## src/rtl/gpu_cmd_pkg.sv

```systemverilog
// Shared command-decoder definitions: opcodes, CMD/BUSY bit positions,
// vertex-loader state encoding and error-flag bit positions.
package gpu_cmd_pkg;

  localparam logic [3:0] OP_SWAP              = 4'h0;
  localparam logic [3:0] OP_CLEAR             = 4'h1;
  localparam logic [3:0] OP_LOAD_VERTEX_BEGIN = 4'h2;
  localparam logic [3:0] OP_LOAD_VERTEX_CONT  = 4'h3;
  localparam logic [3:0] OP_LOAD_EDGE_BEGIN   = 4'h4;
  localparam logic [3:0] OP_LOAD_EDGE_CONT    = 4'h5;
  localparam logic [3:0] OP_DRAW              = 4'h6;
  localparam logic [3:0] OP_STATUS            = 4'h7;

  // Bit positions within the one-hot CMD strobe and BUSY vectors
  localparam int SWAP_IDX              = 0;
  localparam int CLEAR_IDX             = 1;
  localparam int LOAD_VERTEX_BEGIN_IDX = 2;
  localparam int LOAD_VERTEX_CONT_IDX  = 3;
  localparam int LOAD_EDGE_BEGIN_IDX   = 4;
  localparam int LOAD_EDGE_CONT_IDX    = 5;
  localparam int DRAW_IDX              = 6;
  localparam int STATUS_IDX            = 7;

  typedef enum logic [1:0] {
    IDLE    = 2'd0,
    COLLECT = 2'd1,
    WRITE   = 2'd2
  } load_state_t;

  localparam int ERR_BAD_COUNT = 0;
  localparam int ERR_TIMEOUT   = 1;
  localparam int ERR_OVERFLOW  = 2;

endpackage

```

## src/rtl/gap_timer.sv

```systemverilog
// Loadable down-counter: load restarts the gap window, enable counts it down,
// expire is high once the window has fully elapsed.
module gap_timer
  import gpu_cmd_pkg::*;
#(
  parameter int W = 16
) (
  input  logic         CLK,
  input  logic         rst,
  input  logic         load,
  input  logic         enable,
  input  logic [W-1:0] load_val,
  output logic         expire
);

  logic [W-1:0] cnt_q;

  always_ff @(posedge CLK) begin
    if (rst)
      cnt_q <= '0;
    else if (load)
      cnt_q <= load_val;
    else if (enable && (cnt_q != '0))
      cnt_q <= cnt_q - 1'b1;
  end

  assign expire = (cnt_q == '0);

endmodule

```

## src/rtl/vertex_load_ctrl.sv

```systemverilog
// Vertex-buffer load sequencer: gathers X/Y/Z from CONT pulses, writes each
// vertex to vertex RAM over a valid/ready port, with a one-entry skid for CONTs.
module vertex_load_ctrl
  import gpu_cmd_pkg::*;
#(
  parameter int COORD_W     = 16,
  parameter int ADDR_W      = 10,
  parameter int MAX_VERTS   = 1024,
  parameter int TIMEOUT_CYC = 65535
) (
  input  logic                 CLK,
  input  logic                 rst,
  input  logic                 cmd_begin,
  input  logic                 cmd_cont,
  input  logic [31:0]          payload,
  output logic                 busy,
  output logic                 vram_we,
  input  logic                 vram_ready,
  output logic [ADDR_W-1:0]    vram_addr,
  output logic [3*COORD_W-1:0] vram_wdata,
  output logic                 done,
  output logic [2:0]           err
);

  localparam int TMR_W = (TIMEOUT_CYC < 2) ? 1 : $clog2(TIMEOUT_CYC + 1);

  load_state_t state_q, state_d;
  logic [ADDR_W:0]      count_q, count_d, index_q, index_d, index_inc;
  logic [1:0]           sel_q, sel_d;
  logic [COORD_W-1:0]   x_q, x_d, y_q, y_d, skid_q, skid_d, coord;
  logic                 skid_full_q, skid_full_d;
  logic [ADDR_W-1:0]    addr_d;
  logic [3*COORD_W-1:0] wdata_d;
  logic                 done_d;
  logic [2:0]           err_d;
  logic                 tmr_load, tmr_en, tmr_expire, timeout_hit, accept;
  logic                 unused_payload;

  assign coord          = payload[COORD_W-1:0];
  assign unused_payload = ^payload[31:COORD_W];
  assign index_inc      = index_q + 1'b1;
  assign accept         = (state_q == WRITE) && vram_ready;
  assign timeout_hit    = (TIMEOUT_CYC != 0) && tmr_expire;
  assign busy           = (state_q != IDLE);
  assign vram_we        = (state_q == WRITE);

  gap_timer #(.W(TMR_W)) u_gap_timer (
    .CLK      (CLK),
    .rst      (rst),
    .load     (tmr_load),
    .enable   (tmr_en),
    .load_val (TMR_W'(TIMEOUT_CYC)),
    .expire   (tmr_expire)
  );

  always_ff @(posedge CLK) begin
    if (rst)
      state_q <= IDLE;
    else
      state_q <= state_d;
  end

  always_comb begin
    state_d     = state_q;
    count_d     = count_q;
    index_d     = index_q;
    sel_d       = sel_q;
    x_d         = x_q;
    y_d         = y_q;
    skid_d      = skid_q;
    skid_full_d = skid_full_q;
    addr_d      = vram_addr;
    wdata_d     = vram_wdata;
    done_d      = 1'b0;
    err_d       = err;
    tmr_load    = 1'b0;
    tmr_en      = 1'b0;

    unique case (state_q)
      IDLE: begin
        if (cmd_begin) begin
          if (payload[15:0] == 16'd0) begin
            done_d = 1'b1;
          end else if (payload[15:0] > 16'(MAX_VERTS)) begin
            err_d[ERR_BAD_COUNT] = 1'b1;
          end else begin
            count_d     = payload[ADDR_W:0];
            index_d     = '0;
            sel_d       = 2'd0;
            skid_full_d = 1'b0;
            err_d       = 3'b000;
            tmr_load    = 1'b1;
            state_d     = COLLECT;
          end
        end
      end

      COLLECT: begin
        if (cmd_cont) begin
          tmr_load = 1'b1;
          unique case (sel_q)
            2'd0: begin x_d = coord; sel_d = 2'd1; end
            2'd1: begin y_d = coord; sel_d = 2'd2; end
            default: begin
              addr_d  = index_q[ADDR_W-1:0];
              wdata_d = {coord, y_q, x_q};
              sel_d   = 2'd0;
              state_d = WRITE;
            end
          endcase
        end else begin
          tmr_en = 1'b1;
          if (timeout_hit) begin
            sel_d   = 2'd0;
            err_d[ERR_TIMEOUT] = 1'b1;
            state_d = IDLE;
          end
        end
      end

      WRITE: begin
        // CONTs here (including the accept cycle) go through the skid entry
        if (cmd_cont) begin
          if (skid_full_q) begin
            err_d[ERR_OVERFLOW] = 1'b1;
          end else begin
            skid_d      = coord;
            skid_full_d = 1'b1;
          end
        end
        if (accept) begin
          index_d = index_inc;
          sel_d   = 2'd0;
          if (index_inc == count_q) begin
            skid_full_d = 1'b0;
            done_d      = 1'b1;
            state_d     = IDLE;
          end else begin
            tmr_load = 1'b1;
            state_d  = COLLECT;
            if (skid_full_q || cmd_cont) begin
              x_d         = skid_full_q ? skid_q : coord;
              sel_d       = 2'd1;
              skid_full_d = 1'b0;
            end
          end
        end
      end

      default: state_d = IDLE;
    endcase
  end

  always_ff @(posedge CLK) begin
    if (rst) begin
      count_q     <= '0;
      index_q     <= '0;
      sel_q       <= 2'd0;
      x_q         <= '0;
      y_q         <= '0;
      skid_q      <= '0;
      skid_full_q <= 1'b0;
      vram_addr   <= '0;
      vram_wdata  <= '0;
      done        <= 1'b0;
      err         <= 3'b000;
    end else begin
      count_q     <= count_d;
      index_q     <= index_d;
      sel_q       <= sel_d;
      x_q         <= x_d;
      y_q         <= y_d;
      skid_q      <= skid_d;
      skid_full_q <= skid_full_d;
      vram_addr   <= addr_d;
      vram_wdata  <= wdata_d;
      done        <= done_d;
      err         <= err_d;
    end
  end

endmodule

```

## config.mk

```make
export PLATFORM = ihp-sg13g2
export DESIGN_NAME = vertex_load_ctrl
export DESIGN_NICKNAME = d
export VERILOG_FILES = /design/src/rtl/gpu_cmd_pkg.sv /design/src/rtl/gap_timer.sv /design/src/rtl/vertex_load_ctrl.sv
export SDC_FILE = /design/constraint.sdc
export NUM_CORES = 1
export LEC_CHECK = 0
export ABC_AREA = 1
export BUFFER_PORTS_ARGS = -buffer_cell sg13g2_buf_1
export CAP_MARGIN = 0
export CORE_MARGIN = 20
export CORE_UTILIZATION = 50
export DETAILED_ROUTE_END_ITERATION = 8
export PLACE_DENSITY_LB_ADDON = 0.12
export SLEW_MARGIN = 10
export SYNTH_ARGS = -nofsm -noshare
export SYNTH_HDL_FRONTEND = slang
export SYNTH_SLANG_ARGS = --single-unit
```

## constraint.sdc

```tcl
create_clock -name CLK -period 3.3 [get_ports CLK]
set_clock_uncertainty 0.2 [all_clocks]
set_input_delay 0.66 -clock CLK [delete_from_list [all_inputs] [get_ports CLK]]
set_output_delay 0.66 -clock CLK [all_outputs]
set_load 0.05 [all_outputs]
```

* After elaboration in Yosys (flattened, before gate mapping)
Cells that the tools add are included.
** Storage, ports and cells
- Register bits after elaboration :: 153
- Input port bits :: 37
- Output and inout port bits :: 64
- Logic and storage cells :: 129
** Operators by class
- Add/sub/neg operators :: 2
- $lt $le $gt $ge :: 1
- Equal/unequal tests :: 18
- Multiplexer cells :: 63
- Bitwise logic cells :: 3
- Reductions and logical operators :: 27
** Operator list (count)
- 16-bit two-way mux :: 8
- 11-bit two-way mux :: 4
- 16-bit zero test :: 2
- 16-bit case mux with 2 select lines :: 1
- 6-bit AND reduction :: 5
- 1-bit two-way mux :: 27
- 2-bit two-way mux :: 12
- 11-bit case mux with 2 select lines :: 1
- 2-bit != test, second input constant :: 9
- 16-bit by 11-bit greater-than comparator with 1-bit output, second input constant :: 1
- 16-bit nonzero test :: 1
- 16-bit by 1-bit subtractor with 16-bit output, second input constant :: 1
- 2-bit case mux with 3 select lines :: 2
- 11-bit by 1-bit adder with 11-bit output, second input constant :: 1
- 11-bit equality test :: 1
- 2-bit nonzero test :: 5
- 3-bit AND reduction :: 3
- 1-bit case mux with 2 select lines :: 4
- 4-bit AND reduction :: 2
- 3-bit two-way mux :: 2
- 2-bit by 1-bit != test with 1-bit output, second input constant :: 3
- 3-bit != test, second input constant :: 2
- 5-bit AND reduction :: 1
- 2-bit by 1-bit equality test with 1-bit output, second input constant :: 2
- 10 further kinds :: 14

* Logic depth before layout (Yosys ltp)
Gate-level depths: netlist of the first run.
- Depth in word-level cells :: 6
- Mapped depth :: 20
- Gate-level depth less buffers :: 18

* Hierarchy
A second synthesis of the first run with hierarchy kept.
** Second synthesis, totals
- Cells, all modules :: 976
- Area total of the unflattened synthesis :: 14155.8 µm²
** Modules (own cells, without submodules)
- vertex_load_ctrl :: times used 1, cells an instance 811, area each 12111.0 µm², sequential area each 6711.5 µm²
- gap_timer :: times used 1, cells an instance 165, area each 2044.8 µm², sequential area each 783.8 µm²

* Worst setup path after synthesis of the first run
OpenSTA, ideal clock, no wires.
- Path kind :: input -> register
- From :: in payload[13]
- To :: reg index_q[2]
- Setup time :: 0.133 ns
- Arrival :: 1.716 ns
- Data required time :: 2.967 ns
- Slack :: 1.251 ns
- Stages :: 11
- Path buffers :: 1
- Path through :: inv_1 -> nand2b_1 -> nor4_1 -> and2_1 -> a21o_1 -> nor2b_1 -> nor2_1 -> inv_1 -> buf_1 -> nand4_1 -> o21ai_1
** On the way
- Cells in the longest elaborated chain, start to end :: 3
- Elaborated cells on any way between the ends :: 5
- Classes of those cells :: 1 x order compare; 2 x eq/ne; 2 x reduce/logical
** RTL lines
- from (decl) :: line vertex_load_ctrl.sv:15 : input logic [31:0] payload,
- 16-bit by 11-bit greater-than comparator with 1-bit output or 16-bit zero test (tied branches) :: line vertex_load_ctrl.sv:84, vertex_load_ctrl.sv:82
- 2-bit != test (no line)
- 5-bit AND reduction (no line) (*)
- to (signal assigned) :: line vertex_load_ctrl.sv:169 : index_q <= index_d;
- to (decl) :: line vertex_load_ctrl.sv:28 : logic [ADDR_W:0] count_q, count_d, index_q, index_d, index_inc;
Every way passes the cells marked *; elsewhere a longest branch is shown, timed or not.
A chain may end at the register's enable or synchronous reset.

* Worst setup path after layout of the first run
- From :: reg index_q[0]
- To :: reg x_q[15]
** On the way
- Cells in the longest elaborated chain, start to end :: 4
** RTL lines
- 11-bit by 1-bit adder with 11-bit output :: line vertex_load_ctrl.sv:41 : assign index_inc = index_q + 1'b1;
- 11-bit equality test :: line vertex_load_ctrl.sv:134 : if (index_inc == count_q) begin
- 2-bit != test (no line)
- 6-bit AND reduction (no line)
- to (signal assigned) :: line vertex_load_ctrl.sv:159 : x_q <= '0;
- to (signal assigned) :: line vertex_load_ctrl.sv:171 : x_q <= x_d;
- to (decl) :: line vertex_load_ctrl.sv:30 : logic [COORD_W-1:0] x_q, x_d, y_q, y_d, skid_q, skid_d, coord;
Every way passes these cells.

==> results of run 1 <==
## flip-flops by register name (all words and copies together), names as in the netlist, 2 cells and up
register	cells
state_q	2
y_q	16
count_q	11
err	3
x_q	16
u_gap_timer.cnt_q	16
vram_addr	10
skid_q	16
sel_q	2
vram_wdata	48
index_q	11
## cell families after synthesis
family / Yosys count / share of synthesized area (%)
DFF: 153 / 55.29
muxes: 5 / 0.6692
AOI/OAI and AO/OA: 256 / 17.24
buffers and inverters: 193 / 9.074
other: 1 / 0.05353
and+or+nand+nor: 268 / 16.18
xor gates and xnor gates: 14 / 1.499
## power by group
group	internal [W]	switching, W	total [W]
logic	0.0000785	0.000160	0.000238
clock network	0.00144	0.000624	0.00207
registers	0.00258	0.0000171	0.00259
total	0.00410	0.000801	0.00490
## cell usage in the layout (no fill, tap or decap), drive strengths merged
cell type / netlist / layout
inv: 138 / 145
nor3: 14 / 14
xnor2: 10 / 10
nand3: 32 / 32
dfrbpq: 153 / 153
a21oi: 129 / 129
xor2: 4 / 4
o21ai: 123 / 123
nand4: 8 / 8
nand2: 87 / 87
a221oi: 1 / 1
nand3b: 3 / 3
nand2b: 4 / 4
a21o: 2 / 2
nor2: 98 / 98
and2: 3 / 3
tiehi: 1 / 153
a22oi: 1 / 1
buf: 55 / 205
nor2b: 15 / 15
mux2: 5 / 5
nor4: 4 / 4
## final timing paths
path	from	endpoint	slack, ns	cells past startpoint
max reg2reg	index_q[0]$_SDFFE_PP0P_	x_q[15]$_SDFFE_PP0P_	0.78	14
min	vram_addr[3]$_SDFFE_PP0P_	vram_addr[3]$_SDFFE_PP0P_	0.08	2
max	index_q[0]$_SDFFE_PP0P_	x_q[15]$_SDFFE_PP0P_	0.78	14
min reg2reg	vram_addr[3]$_SDFFE_PP0P_	vram_addr[3]$_SDFFE_PP0P_	0.08	2
## worst reg2reg max path: stages (launching register included)
cell	delay, ns
dfrbpq_1	0.30
nand2_2	0.09
nor3_2	0.11
nand4_1	0.28
nor3_2	0.21
xnor2_1	0.19
xor2_1	0.16
nand3_1	0.20
nand2_2	0.08
nand2_2	0.10
nand2_2	0.09
inv_4	0.08
buf_1	0.17
nor2_1	0.10
nor2_1	0.05
## cell type report
cell class	instances	share of cell area, %
Clock buffer	49	8.920
Tie cell	153	6.585
Clock inverter	7	0.2260
Inverter	138	4.498
Multi-Input combinational cell	543	28.61
Timing Repair Buffer	156	6.714
Sequential cell	153	44.45
## metrics by stage
step,std cells,utilization (%),cell area [µm²]
global route,1199,64.70,16860
finish,1199,64.70,16860
floorplan,1042,-,14660
detailed placement,1143,58.79,15320
global placement,1143,58.79,15320
CTS,1199,64.70,16860
## metal layers
metal	GRT usage, %	vias up
Metal1	-	3460
Metal2	19.25	2641
Metal5	0	-
Metal4	0.02107	3
Metal3	13.53	78
==> qor.txt, run 1 <==
Max VDD drop - 6.998 mV
Post-cts hold buffer count - 0
Fill cells - 1,340
ANT cells - 0
RSZ-0062 raised after global routing - false
Bufs on Longest Clock Path - 3
Gp weighted congestion - 0.5167
Sequential share of the synthesized area - 55.29%
Hold Crit Class - reg2reg
Postcts setup bufs - 0
Commonest cells post-synth - dfrbpq_1 (153), inv_1 (136), a21oi_1 (129)
Critical Path Fanout Max - 8
Taps Inserted - 0
Worst EP arrival - 2.57 ns
Sequential cell area - 7495 µm²
IO Port Bufs - 84
First-pass GRT wire length - 39.25 mm
Worst Setup End Kind - flip-flop
Fmax - 396.8 MHz
# setup viols final - 0
Slew margin rel. - 86.77%
Synth unique cells - 30
Crit share post-route - 76.37%
Initial drt markers - 235
Clock root buffer - buf_8
Metal4 routed WL - 541 µm
Routed wl Metal3 - 11.30 mm
Post-layout net count - 1,231
Failing checks - max-fanout violations
Power density over the cells - 290.4 nW/µm²
Worst Slack Setup Final - 0.7798 ns
Top layer in use - Metal5
DIE WIDTH - 204.7 µm
Vias per cell - 5.156
Core area - 26,060 µm²
Post-CTS Resized - 0
Crit path max-delay family - simple AND/OR/NAND/NOR gates
GRT overflow - 0
Via count - 6,182
Site row count - 42
Synthesized instance count - 890
Io pins - 101
Clock transition at path regs - 0.03 ns
Most used cell, CP - nand2_2
Slowest CP cell - dfrbpq_1
Share of post-route cells with drive strength above 1 - 5.588%
Max Transition Viols Final - 0
DRT Pass-1 Iters - 4
Vias in the first global route - 6,349
MaxCap Viol Count - 0
Die H - 204.7 µm
Status - finished, violations left
Worst-Margin Slew - 0.3318 ns
Wire per inst - 20.65 µm
Clk Latency, worst-skew pair - 0.37 ns
Initial Utilization - 52.02%
GRT Util Overall - 8.047%
CTS tree - done
Clk sinks - 153
H-Tree Depth - 5
Place WS - 0.7434 ns
Cell area after synthesis - 13,560 µm²
Pins over their fanout limit - 1
Crit start category - flip-flop
Largest net degree at the start of global routing - 17
DP HPWL - 19.36 mm
Crit Path Category - reg2reg
Multi-input logic area - 4824 µm²
CP peak stage delay - 0.30 ns
Total wire length - 24.76 mm
Req. time, crit path - 3.35 ns
Yosys Warn Count - 1
Register bit total from synthesis - 153
Synth top area cells - dfrbpq_1 (55%), a21oi_1 (8.6%), o21ai_1 (8.2%)
Routed Metal2 length - 12.86 mm
WHS - 0.08010 ns
P&R area growth vs syn - 24.38%
CP Buf/Inv Count - 2
Top-count cell post-synth - dfrbpq_1
Yosys top cell area share - 55.29%
Drt drc - 0
Mapped Avg Cell Area - 15.23 µm²
Area leader, netlist - dfrbpq_1
Leak - 663.8 nW
CP Cell Sequence - nand2_2 > nor3_2 > nand4_1 > nor3_2 > xnor2_1 > xor2_1 > nand3_1 > nand2_2 > nand2_2 > nand2_2 > inv_4 > buf_1 > nor2_1 > nor2_1
Initial antenna violation count - 0
Minimum clock period - 2.520 ns
Setup_tns - 0 ns
Tot Pwr - 0.004898 W
Dominant synthesized flop cell - dfrbpq_1
TritonCTS buffer count - 49
Fin. Hold Viols - 0
ANT nets after route - 0
Die footprint - 41,890 µm²
No activity file was read; power rests on OpenSTA's default activity.
==> run 2: changes to the inputs <==
clock period = 2 ns   (was 3.3 ns; I/O delays follow)
==> qor.txt, run 2 (synthesis gave the netlist of run 1 again) <==
Initial antenna violation count - 0
Leading cell types in the layout, fill and taps excluded - buf_1 (241), tiehi (153), dfrbpq_1 (149)
Io pins - 101
CP Cell Sequence - buf_8 > nand3_1 > buf_2 > nand2_2 > xnor2_1 > nor2_2 > nand2_2 > nor2_2 > nand2_2 > nor2_2 > nand2_1 > nor2_2 > nand3_1 > buf_4 > nand2_2 > nand2_2 > buf_8 > buf_2 > nand3_1 > nor2b_1
Post-layout net count - 1,350
CTS tree - done
Worst EP arrival - 2.21 ns
Slowest CP cell - dfrbpq_2
Failing checks - max-fanout violations, negative setup slack
ANT nets after route - 0
P&R area growth vs syn - 34.40%
Largest net degree at the start of global routing - 17
Tot Pwr - 0.008169 W
Drt drc - 0
Bufs on Longest Clock Path - 3
Initial drt markers - 371
Fmax - 462.5 MHz
Leak - 590.8 nW
ANT cells - 0
Placed Instances - 1,216
Worst setup endpoint - x_q[5]$_SDFFE_PP0P_
Status - finished, violations left
Worst Slack Setup Final - -0.1624 ns
Worst-Margin Slew - 0.3354 ns
Pins over their fanout limit - 1
Area after DPL - 15,990 µm²
RSZ-0062 raised after global routing - true
Clk Latency, worst-skew pair - 0.37 ns
Most flop-heavy register - vram_wdata
Most used cell, CP - nand2_2
Clock transition at path regs - 0.03 ns
Req. time, crit path - 2.04 ns
Site row count - 42
WHS - 0.06356 ns
Vias per cell - 5.180
Die H - 204.7 µm
Critical Path Fanout Max - 6
First-pass GRT wire length - 43.91 mm
CP peak stage delay - 0.22 ns
H-Tree Depth - 5
Fin. Hold Viols - 0
DIE WIDTH - 204.7 µm
Finished Cell Area - 18,220 µm²
Vias in the first global route - 6,943
Hold Crit Class - in2reg
Core area - 26,060 µm²
Wire per inst - 21.22 µm
# setup viols final - 33
Slew margin rel. - 86.63%
IO Port Bufs - 84
Taps Inserted - 0
Die footprint - 41,890 µm²
DP HPWL - 20.71 mm
Worst R2R Path Depth - 20
Reg-to-reg critical path startpoint - index_q[0]$_SDFFE_PP0P_
Non-Filler Instances - 1,318
Max Transition Viols Final - 0
Crit Path Category - reg2reg
Initial Utilization - 52.02%
Gp weighted congestion - 0.5173
Worst Setup End Kind - flip-flop
Clk sinks - 153
Crit share post-route - 108.1%
Max reg flops - 48
Power density over the cells - 448.4 nW/µm²
Crit. Startpoint - index_q[0]$_SDFFE_PP0P_
DRT Pass-1 Iters - 4
Max VDD drop - 14.32 mV
Capturing point of the worst reg2reg path - x_q[5]$_SDFFE_PP0P_
R2R Setup Slk - -0.16 ns
MaxCap Viol Count - 0
GRT overflow - 0
Via count - 6,827
Minimum clock period - 2.162 ns
TritonCTS buffer count - 49
Commonest non-fill, non-tap cell in the layout - buf_1
Total wire length - 27.97 mm
Clock root buffer - buf_8
Crit start category - flip-flop
GRT Util Overall - 8.983%
Share of post-route cells with drive strength above 1 - 10.77%
run 2: changes by cell type in the layout (fill, tap and decap cells not counted), sizes merged:
cell,previous run,this run
buf,205,324
run 2: worst min path at each step:
| stage | startpoint | endpoint | slack, ns | cells after the start |
|---|---|---|---|---|
| floorplan | skid_q[0]$_SDFFE_PP0P_ | skid_q[0]$_SDFFE_PP0P_ | 0.07 | 2 |
| global placement | vram_addr[4]$_SDFFE_PP0P_ | vram_addr[4]$_SDFFE_PP0P_ | 0.07 | 2 |
| detailed placement | vram_wdata[4]$_SDFFE_PP0P_ | vram_wdata[4]$_SDFFE_PP0P_ | 0.08 | 2 |
| CTS | rst | index_q[1]$_SDFFE_PP0P_ | 0.05 | 2 |
| global route | rst | index_q[1]$_SDFFE_PP0P_ | 0.05 | 2 |
| finish | rst | index_q[1]$_SDFFE_PP0P_ | 0.06 | 2 |
run 2: report_power, final:
part | switching (W) | internal [W]
Sequential | 0.0000290 | 0.00425
Clock | 0.00103 | 0.00238
Combinational | 0.000292 | 0.000184
run 2: stage by stage:
step	utilization (%)	setup TNS, ns	worst slack (ns)
floorplan	-	0	0.1489
global placement	61.33	-0.5891	-0.04324
detailed placement	61.36	-2.008	-0.08990
CTS	69.33	-0.002581	-0.002581
global route	69.91	-8.742	-0.3064
finish	69.91	-4.092	-0.1624
run 2: layout make-up:
class                           count  area (µm²)
Fill cell                        1303        7842
Multi-Input combinational cell    543        5008
Timing Repair Buffer              275        2299
Tie cell                          153        1110
Sequential cell                   153        7503
Clock inverter                      7       38.10
Clock buffer                       49        1504
Inverter                          138       758.4
run 2: critical path: cells and delay by family (launching register included):
| family | cells | cell delay [ns] |
|---|---|---|
| xor gates and xnor gates | 1 | 0.10 |
| buffers and inverters | 5 | 0.48 |
| and+or+nand+nor | 14 | 1.04 |
| DFF | 1 | 0.22 |
run 2: routing by layer:
layer | up-vias | wire length [µm] | global-route usage [%]
Metal3 | 146 | 11950 | 14.04
Metal5 | - | 39 | 0
Metal4 | 2 | 832 | 0.1791
Metal1 | 3692 | - | -
Metal2 | 2987 | 15140 | 22.69
run 2: repair_timing:
item	4_1_cts	5_1_grt
gates cloned	0	0
gates resized for setup	24	35
endpoints found under the setup margin	30	39
hold buffers	0	0
setup buffers	55	10
pin swaps	14	21
==> run 3: changes to the inputs <==
HOLD_SLACK_MARGIN = 0.08   (was unset)
==> qor.txt, run 3 (synthesis gave the netlist of run 1 again) <==
ANT cells - 0
Sequential cell area - 7503 µm²
Initial drt markers - 355
Leading cell types in the layout, fill and taps excluded - buf_1 (241), tiehi (153), dfrbpq_1 (149)
Leak - 589.6 nW
Fill cells - 1,304
Worst R2R Path Depth - 20
Share of post-route cells with drive strength above 1 - 10.77%
Status - finished, violations left
Core Util, Final - 69.97%
Power density over the cells - 448.0 nW/µm²
R2R Setup Slk - -0.16 ns
Drt drc - 0
GRT overflow - 0
Pins over their fanout limit - 1
Clock root buffer - buf_8
IO Port Bufs - 84
Via count - 6,820
Critical Path Fanout Max - 6
Multi-input logic area - 5008 µm²
CTS tree - done
Clk Latency, worst-skew pair - 0.37 ns
Worst Setup End Kind - flip-flop
Req. time, crit path - 2.04 ns
Slowest CP cell - dfrbpq_2
Crit path max-delay family - simple AND/OR/NAND/NOR gates
H-Tree Depth - 5
Commonest non-fill, non-tap cell in the layout - buf_1
ANT nets after route - 0
Most flop-heavy register - vram_wdata
Hold Crit Class - reg2reg
Vias per cell - 5.171
Worst EP arrival - 2.21 ns
Taps Inserted - 0
Wire per inst - 21.21 µm
RSZ-0062 raised after global routing - true
Max VDD drop - 14.32 mV
Fmax - 462.3 MHz
DIE WIDTH - 204.7 µm
First-pass GRT wire length - 43.92 mm
Clock transition at path regs - 0.03 ns
Max Transition Viols Final - 0
DP HPWL - 20.71 mm
Crit start category - flip-flop
Max reg flops - 48
Worst-Margin Slew - 0.3367 ns
P&R area growth vs syn - 34.52%
Die footprint - 41,890 µm²
Initial Utilization - 52.02%
CP Buf/Inv Count - 5
Site row count - 42
Largest net degree at the start of global routing - 17
CP peak stage delay - 0.22 ns
# setup viols final - 33
Post-layout net count - 1,351
Slew margin rel. - 86.57%
Minimum clock period - 2.163 ns
Worst Slack Setup Final - -0.1632 ns
Critical path depth - 20
Worst setup endpoint - x_q[5]$_SDFFE_PP0P_
Total wire length - 27.97 mm
Crit Path Category - reg2reg
Failing checks - max-fanout violations, negative setup slack
TritonCTS buffer count - 49
GRT Util Overall - 8.986%
WHS - 0.08039 ns
Most used cell, CP - nand2_2
Gp weighted congestion - 0.5173
Bufs on Longest Clock Path - 3
Fin. Hold Viols - 0
Crit share post-route - 108.2%
Initial antenna violation count - 0
Core area - 26,060 µm²
Clk sinks - 153
MaxCap Viol Count - 0
Io pins - 101
Vias in the first global route - 6,948
Reg-to-reg critical path startpoint - index_q[0]$_SDFFE_PP0P_
CP Cell Sequence - buf_8 > nand3_1 > buf_2 > nand2_2 > xnor2_1 > nor2_2 > nand2_2 > nor2_2 > nand2_2 > nor2_2 > nand2_1 > nor2_2 > nand3_1 > buf_4 > nand2_2 > nand2_2 > buf_8 > buf_2 > nand3_1 > nor2b_1
Die H - 204.7 µm
DRT Pass-1 Iters - 4
Capturing point of the worst reg2reg path - x_q[5]$_SDFFE_PP0P_
Hold path startpoint - vram_addr[2]$_SDFFE_PP0P_
Crit. Startpoint - index_q[0]$_SDFFE_PP0P_
==> run 3: cell types whose count changed in the layout (fill, tap and decap cells not counted), sizes merged <==
cell / delta
dlygate4sd3: +1
==> run 3: how the worst min path moves through the flow <==
stage                                             end  slack, ns  cells past startpoint
after global routing      vram_wdata[39]$_SDFFE_PP0P_       0.09                      3
final                       vram_addr[2]$_SDFFE_PP0P_       0.08                      2
after global placement      vram_addr[4]$_SDFFE_PP0P_       0.07                      2
after floorplan                skid_q[0]$_SDFFE_PP0P_       0.07                      2
after detailed placement   vram_wdata[4]$_SDFFE_PP0P_       0.08                      2
after CTS                  vram_wdata[4]$_SDFFE_PP0P_       0.08                      2
==> run 3: worst reg2reg max path: cells and delay by family (launching register included) <==
kind                   cells  stage delay [ns]
flip-flops                 1             0.22
AND/OR/NAND/NOR           14             1.03
XOR/XNOR                   1             0.10
buffers and inverters      5             0.50
==> run 3: per-stage QoR <==
stage            TNS, ns  instances  total power (W)  setup WS, ns  cell area (µm²)
2_1_floorplan          0       1042         0.004600        0.1489            14660
6_report          -4.109       1319         0.008171       -0.1632            18240
5_1_grt           -8.742       1319         0.008407       -0.3064            18240
3_3_place_gp     -0.5891       1215         0.004728      -0.04324            15980
3_5_place_dp      -2.008       1216         0.004734      -0.08990            15990
4_1_cts        -0.002581       1327         0.008173     -0.002581            18080
==> run 3: area by class of cell <==
| cell class | count | share of cell area [%] |
|---|---|---|
| Clock buffer | 49 | 8.248 |
| Clock inverter | 7 | 0.2089 |
| Inverter | 138 | 4.159 |
| Multi-Input combinational cell | 543 | 27.46 |
| Sequential cell | 153 | 41.14 |
| Tie cell | 153 | 6.089 |
| Timing Repair Buffer | 276 | 12.70 |
==> run 3: report_power, final <==
| part | internal, W | switching, W | total (W) |
|---|---|---|---|
| registers | 0.00425 | 0.0000290 | 0.00428 |
| logic | 0.000185 | 0.000293 | 0.000478 |
| clock network | 0.00238 | 0.00103 | 0.00341 |
==> run 3: layer usage <==
metal	vias to the layer above	track usage (%)	wire, µm
Metal5	-	0	42
Metal4	4	0.1791	817
Metal3	144	14.05	11930
Metal2	2977	22.69	15190
Metal1	3695	-	-
==> run 3: what timing repair did <==
| action | CTS | global route |
|---|---|---|
| hold buffers | 1 | 0 |
| setup buffers | 55 | 10 |
| endpoints found under the hold margin | 1 | 0 |
| endpoints found under the setup margin | 30 | 39 |
| pin swaps | 14 | 21 |
| resized for setup | 24 | 35 |
